$ cat src/rtl/unidade_acesso_memoria_pkg.sv
// Shared types for the load/store unit:
// operation and state encodings, alignment helpers.
package pacote_memoria;

  typedef enum logic [2:0] {
    OP_LW  = 3'b000,
    OP_LH  = 3'b001,
    OP_LHU = 3'b010,
    OP_LB  = 3'b011,
    OP_LBU = 3'b100,
    OP_SW  = 3'b101,
    OP_SH  = 3'b110,
    OP_SB  = 3'b111
  } op_t;

  typedef enum logic [1:0] {
    OCIOSO    = 2'b00,
    LEITURA   = 2'b01,
    ESCRITA   = 2'b10,
    CONCLUIDO = 2'b11
  } estado_t;

  function automatic logic eh_escrita(op_t op);
    return op inside {OP_SW, OP_SH, OP_SB};
  endfunction

  function automatic logic eh_palavra(op_t op);
    return op inside {OP_LW, OP_SW};
  endfunction

  function automatic logic eh_meia(op_t op);
    return op inside {OP_LH, OP_LHU, OP_SH};
  endfunction

  function automatic logic desalinhado(
    op_t        op,
    logic [1:0] a
  );
    return (eh_palavra(op) && (a != 2'b00)) ||
           (eh_meia(op) && a[0]);
  endfunction

endpackage

$ cat src/rtl/unidade_acesso_memoria_if.sv
// Processor-side request bus plus the
// word-wide data memory port.
interface unidade_acesso_memoria_if;

  logic        Iniciar;
  logic [2:0]  Operacao;
  logic [31:0] Endereco;
  logic [31:0] DadosEntrada;
  logic        Ocupado;
  logic        Pronto;
  logic [31:0] DadosSaida;
  logic        ErroAlinhamento;
  logic [31:0] MemEndereco;
  logic [31:0] MemDadosEscrita;
  logic        MemWrite;
  logic        MemRead;
  logic [31:0] MemDadosLidos;

  modport master (
    output Iniciar, Operacao, Endereco,
    output DadosEntrada, MemDadosLidos,
    input  Ocupado, Pronto, DadosSaida,
    input  ErroAlinhamento, MemEndereco,
    input  MemDadosEscrita, MemWrite, MemRead
  );

  modport slave (
    input  Iniciar, Operacao, Endereco,
    input  DadosEntrada, MemDadosLidos,
    output Ocupado, Pronto, DadosSaida,
    output ErroAlinhamento, MemEndereco,
    output MemDadosEscrita, MemWrite, MemRead
  );

endinterface

$ cat src/rtl/unidade_acesso_memoria_alinhador_bytes.sv
// Lane extraction with extension for loads and
// lane merge into a read word for sub-word stores.
module alinhador_bytes
  import pacote_memoria::*;
(
  input  op_t         op_i,
  input  logic [1:0]  desloc_i,
  input  logic [31:0] palavra_i,
  input  logic [15:0] dados_i,
  output logic [31:0] carga_o,
  output logic [31:0] mescla_o
);

  logic [4:0]  idx_b;
  logic [4:0]  idx_h;
  logic [7:0]  byte_sel;
  logic [15:0] meia_sel;

  // little-endian lane select and extension/merge
  always_comb begin
    idx_b    = {desloc_i, 3'b000};
    idx_h    = {desloc_i[1], 4'b0000};
    byte_sel = palavra_i[idx_b +: 8];
    meia_sel = palavra_i[idx_h +: 16];
    case (op_i)
      OP_LH:   carga_o = {{16{meia_sel[15]}}, meia_sel};
      OP_LHU:  carga_o = {16'h0000, meia_sel};
      OP_LB:   carga_o = {{24{byte_sel[7]}}, byte_sel};
      OP_LBU:  carga_o = {24'h000000, byte_sel};
      default: carga_o = palavra_i;
    endcase
    mescla_o = palavra_i;
    if (op_i == OP_SH)
      mescla_o[idx_h +: 16] = dados_i;
    else if (op_i == OP_SB)
      mescla_o[idx_b +: 8] = dados_i[7:0];
  end

endmodule

$ cat src/rtl/unidade_acesso_memoria.sv
// Load/store initiator: one request at a time,
// sub-word stores done as read-modify-write.
module unidade_acesso_memoria
  import pacote_memoria::*;
(
  input  logic Clock,
  input  logic ResetN,
  unidade_acesso_memoria_if.slave bus
);

  estado_t     estado_q, estado_d;
  op_t         op_q, op_d;
  logic [31:0] end_q, end_d;
  logic [15:0] dados_q, dados_d;
  logic [31:0] escrita_q, escrita_d;
  logic [31:0] saida_q, saida_d;
  logic        erro_q, erro_d;
  logic [31:0] carga;
  logic [31:0] mescla;
  op_t         op_in;

  assign op_in = op_t'(bus.Operacao);

  alinhador_bytes u_alinhador (
    .op_i      (op_q),
    .desloc_i  (end_q[1:0]),
    .palavra_i (bus.MemDadosLidos),
    .dados_i   (dados_q),
    .carga_o   (carga),
    .mescla_o  (mescla)
  );

  // next state and request/result capture
  always_comb begin
    estado_d  = estado_q;
    op_d      = op_q;
    end_d     = end_q;
    dados_d   = dados_q;
    escrita_d = escrita_q;
    saida_d   = saida_q;
    erro_d    = erro_q;
    unique case (estado_q)
      OCIOSO: begin
        if (bus.Iniciar) begin
          op_d    = op_in;
          end_d   = bus.Endereco;
          dados_d = bus.DadosEntrada[15:0];
          erro_d  = 1'b0;
          if (desalinhado(op_in,
                          bus.Endereco[1:0])) begin
            erro_d   = 1'b1;
            estado_d = CONCLUIDO;
          end else if (op_in == OP_SW) begin
            escrita_d = bus.DadosEntrada;
            estado_d  = ESCRITA;
          end else begin
            estado_d = LEITURA;
          end
        end
      end
      LEITURA: begin
        if (eh_escrita(op_q)) begin
          escrita_d = mescla;
          estado_d  = ESCRITA;
        end else begin
          saida_d  = carga;
          estado_d = CONCLUIDO;
        end
      end
      ESCRITA:   estado_d = CONCLUIDO;
      CONCLUIDO: estado_d = OCIOSO;
    endcase
  end

  // state and request registers
  always_ff @(posedge Clock or negedge ResetN) begin
    if (!ResetN) begin
      estado_q  <= OCIOSO;
      op_q      <= OP_LW;
      end_q     <= '0;
      dados_q   <= '0;
      escrita_q <= '0;
      saida_q   <= '0;
      erro_q    <= 1'b0;
    end else begin
      estado_q  <= estado_d;
      op_q      <= op_d;
      end_q     <= end_d;
      dados_q   <= dados_d;
      escrita_q <= escrita_d;
      saida_q   <= saida_d;
      erro_q    <= erro_d;
    end
  end

  assign bus.Ocupado         = estado_q != OCIOSO;
  assign bus.Pronto          = estado_q == CONCLUIDO;
  assign bus.MemRead         = estado_q == LEITURA;
  assign bus.MemWrite        = estado_q == ESCRITA;
  assign bus.MemEndereco     = {end_q[31:2], 2'b00};
  assign bus.MemDadosEscrita = escrita_q;
  assign bus.DadosSaida      = saida_q;
  assign bus.ErroAlinhamento = erro_q;

endmodule

$ cat src/flat_wrapper.sv
// flat-port wrapper written by rule: the top's interface ports become plain ports
module unidade_acesso_memoria_flat import pacote_memoria::*;
  (Clock, ResetN, bus_Iniciar, bus_Operacao, bus_Endereco, bus_DadosEntrada, bus_MemDadosLidos, bus_Ocupado, bus_Pronto, bus_DadosSaida, bus_ErroAlinhamento, bus_MemEndereco, bus_MemDadosEscrita, bus_MemWrite, bus_MemRead);
  unidade_acesso_memoria_if bus_i ();
  input  logic Clock;
  input  logic ResetN;
  input wire logic [$bits(bus_i.Iniciar)-1:0] bus_Iniciar;
  input wire logic [$bits(bus_i.Operacao)-1:0] bus_Operacao;
  input wire logic [$bits(bus_i.Endereco)-1:0] bus_Endereco;
  input wire logic [$bits(bus_i.DadosEntrada)-1:0] bus_DadosEntrada;
  input wire logic [$bits(bus_i.MemDadosLidos)-1:0] bus_MemDadosLidos;
  output wire logic [$bits(bus_i.Ocupado)-1:0] bus_Ocupado;
  output wire logic [$bits(bus_i.Pronto)-1:0] bus_Pronto;
  output wire logic [$bits(bus_i.DadosSaida)-1:0] bus_DadosSaida;
  output wire logic [$bits(bus_i.ErroAlinhamento)-1:0] bus_ErroAlinhamento;
  output wire logic [$bits(bus_i.MemEndereco)-1:0] bus_MemEndereco;
  output wire logic [$bits(bus_i.MemDadosEscrita)-1:0] bus_MemDadosEscrita;
  output wire logic [$bits(bus_i.MemWrite)-1:0] bus_MemWrite;
  output wire logic [$bits(bus_i.MemRead)-1:0] bus_MemRead;
  assign bus_i.Iniciar = bus_Iniciar;
  assign bus_i.Operacao = bus_Operacao;
  assign bus_i.Endereco = bus_Endereco;
  assign bus_i.DadosEntrada = bus_DadosEntrada;
  assign bus_i.MemDadosLidos = bus_MemDadosLidos;
  assign bus_Ocupado = bus_i.Ocupado;
  assign bus_Pronto = bus_i.Pronto;
  assign bus_DadosSaida = bus_i.DadosSaida;
  assign bus_ErroAlinhamento = bus_i.ErroAlinhamento;
  assign bus_MemEndereco = bus_i.MemEndereco;
  assign bus_MemDadosEscrita = bus_i.MemDadosEscrita;
  assign bus_MemWrite = bus_i.MemWrite;
  assign bus_MemRead = bus_i.MemRead;
  unidade_acesso_memoria u_core (.Clock(Clock), .ResetN(ResetN), .bus(bus_i));
endmodule
$ cat config.mk
export PLATFORM = asap7
export DESIGN_NAME = unidade_acesso_memoria_flat
export DESIGN_NICKNAME = d
export VERILOG_FILES = /design/src/rtl/unidade_acesso_memoria_pkg.sv /design/src/rtl/unidade_acesso_memoria_if.sv /design/src/rtl/unidade_acesso_memoria_alinhador_bytes.sv /design/src/rtl/unidade_acesso_memoria.sv /design/src/flat_wrapper.sv
export SDC_FILE = /design/constraint.sdc
export NUM_CORES = 1
export LEC_CHECK = 0
export BUFFER_PORTS_ARGS = -buffer_cell BUFx4_ASAP7_75t_R
export CELL_PAD_IN_SITES_DETAIL_PLACEMENT = 1
export CELL_PAD_IN_SITES_GLOBAL_PLACEMENT = 1
export CORE_ASPECT_RATIO = 0.7
export CORE_MARGIN = 0.5
export CORE_UTILIZATION = 46
export CORNER = TC
export DETAILED_ROUTE_END_ITERATION = 8
export PLACE_DENSITY_LB_ADDON = 0.1
export SLEW_MARGIN = 15
export SYNTH_ARGS = -nofsm -noshare
export SYNTH_HDL_FRONTEND = slang
export SYNTH_SLANG_ARGS = --single-unit
$ cat constraint.sdc
# times in ps, capacitances in fF
create_clock -name Clock -period 920 [get_ports Clock]
set_clock_uncertainty 15 [all_clocks]
set_input_delay 46 -clock Clock [delete_from_list [all_inputs] [get_ports Clock]]
set_output_delay 46 -clock Clock [all_outputs]
set_load 1 [all_outputs]
==> metrics.yaml <==
status: "finished clean"
final_cell_area_um2: 141
ff_latch_area_um2: 44.7
cp.required_ps: 859
synth-main-ff-cell: "DFFASRHQNx1"
avgSynthCellArea_um2: 0.134
relSlewSlack_pct: 11.9
worstSetupPathType: "reg -> out"
vias_per_cell: 6.97
finalSetupViolCount: 0
htree_levels: 4
wl_per_cell_um: 2.25
worst_slew_pin_slew_ps: 282
fp.dieH_um: 13.6
die-area_um2: 259
initial_core_util_pct: 46.9
worst_slack_ps: 429
p_total_uw: 1050
min_period_ps: 491
power.density_nw_per_um2: 7420
dpl_worst_slack_ps: 436
dpl.hpwl_mm: 1.94
hp-class: "in -> async"
swShare_pct: 38.8
cts_tree: "done"
period_share_pct: 53.4
nets: 1274
first_global_vias: 8296
grt-ovfl-total: 0
reg2regPathDepth: 7
ioPinCount: 203
ant_nets: 0
cts_buffer_depth: 2
netlist_area_um2: 104
worstSkewPairLatency_ps: 84
yosysTopAreaCell: "DFFASRHQNx1"
finalWirelength_mm: 2.87
synthCells: 781
cp_slowest_cell: "DFFASRHQNx1"
portBuffers: 200
drv_cap: 0
slowest_delay_ps: 78
hold_violations: 0
p_seq_share_pct: 31.5
fp-row-count: 46
synth_seq_cells: 118
grt_usage_pct: 13.7
num_antenna_cells: 0
worstPathArrival_ps: 430
yosysWarnings: 1
vias: 8890
clkTransAtPathRegs_ps: 15
grt_start_max_net_pins: 67
ir_drop_v: 0.00258
power_frac_clock_pct: 16.2
fmax_mhz: 2040
die_x_um: 19.0
maxSlewViolCount: 0
p_leak_uw: 0.106
crit_path_cell_trace: "INVx1, NAND2x1, BUFx3, INVx1, BUFx3, BUFx4"
area_delta_synth_final_pct: 35.0
synth-seq-area-share_pct: 42.8
core_area_um2: 223
comb_power_share_pct: 52.3
multiInputGateArea_um2: 47.4
critical_path.max_fanout: 33
dr.pass1.iters: 4
start_kind: "register"
grt_pass1_wl_mm: 4.40
placed_area_um2: 126
async_flop_share_pct: 100
power.switching_uw: 406
finalSetupTns_ps: 0
endpoint_kind: "primary output"
root_buffer: "BUFx4"
rsz0062_at_grt: "no"
routabilityCongestion: 0.565
drtIter0Drc: 253
synth.distinct_cells: 31
synth_commonest_cells: "DFFASRHQNx1, INVx1, NAND2x1"
p_int_uw: 640
synth_top_area_share_pct: 42.8
drive_gt1_share_pct: 42.1
cts-buffers-inserted: 17
synth.most_common_cell: "DFFASRHQNx1"
fill_cells: 1715
hold_ws_ps: 1.28
synth.area.top_cells: "DFFASRHQNx1, NAND2x1, AO21x1, AOI22x1, OA211x2"
clock_sink_count: 118
drc: 0
==> placed cells by master, fill, tap and decap left out, types with 3 or more instances in the layout <==
master,instances
AND2x2,39
AND3x1,3
AO21x1,80
AO22x1,7
AOI21x1,18
AOI22x1,48
BUFx10,20
BUFx2,133
BUFx3,7
BUFx4,201
DFFASRHQNx1,118
INVx1,114
INVx3,3
INVx4,3
INVx5,3
NAND2x1,92
NOR2x1,32
OA211x2,43
OA21x2,30
OAI21x1,19
OAI22x1,16
OR2x2,10
OR3x1,12
OR5x1,3
TIEHIx1,118
==> through the flow <==
step / std cells / util (%)
after detailed placement: 1111 / 56.6
final: 1276 / 63.4
after floorplan: 899 / -
after global routing: 1276 / 63.4
after global placement: 1111 / 56.6
after CTS: 1273 / 63.2
==> flip-flops by register name, summed over array words and instances, names as in the netlist <==
signal / flops
u_core.bus.DadosSaida: 32
u_core.bus.ErroAlinhamento: 1
u_core.op_q: 3
u_core.estado_q: 2
u_core.end_q: 32
u_core.bus.MemDadosEscrita: 32
u_core.dados_q: 16
==> layer usage <==
layer  up-vias  track usage (%)  wire length (um)
M1        3222                -                 -
M2        4857             33.8              1090
M3         664             25.9              1340
M4         147             4.08               329
M5           0             3.41               107
M6           0                0                 0
M7           -                0                 0
==> power by group through the flow <==
stage / registers [uW] / clock network [uW] / logic (uW)
6_report: 330 / 169 / 547
5_1_grt: 335 / 175 / 572
4_1_cts: 329 / 170 / 543
3_5_place_dp: 332 / 0 / 530
3_3_place_gp: 331 / 0 / 526
2_1_floorplan: 314 / 0 / 413
==> logic make-up (layout without fill, tap and decap cells) <==
logic type                after synthesis  in the layout  synth area share, %
DFF                                   118            118                 42.8
AOI/OAI and AO/OA                     264            264                 28.8
and+or+nand+nor                       193            193                 16.3
xor gates and xnor gates                2              2                0.307
other                                   2            120               0.0837
buffers and inverters                 202            487                 11.8
==> what timing repair did <==
item | in CTS | in global routing
setup buffers | 0 | 0
hold buffers | 131 | 1
resized for setup | 0 | 0
hold endpoints to repair | 157 | 1
==> area by class of cell <==
cell class                 count  area share, %
multi-input combinational    459           33.6
sequential                   118           31.7
timing repair buffer         341           21.9
tie                          120           3.72
inverter                     115           3.58
clock buffer                  22           3.02
tap                           92           1.90
clock inverter                 9          0.558
==> worst max-delay path: cells and delay by family, from the launching register on <==
kind	cells	cell delay (ps)
buf+inv	5	248
flops	1	78
simple gates	1	14
==> worst paths after layout <==
check | start | to | slack (ps)
worst max-delay path | u_core.estado_q[0] | bus_MemRead | 429
worst min register to register | u_core.bus.DadosSaida[3] | u_core.bus.DadosSaida[3] | 42
worst min-delay path | ResetN | u_core.bus.DadosSaida[21] | 1
max in group asynchronous | ResetN | u_core.bus.MemDadosEscrita[11] | 795
worst max register to register | u_core.estado_q[0] | u_core.bus.MemDadosEscrita[1] | 498
min in group Clock | bus_MemDadosLidos[16] | u_core.bus.DadosSaida[16] | 2
Note: power is estimated with default switching activity, not from simulation.
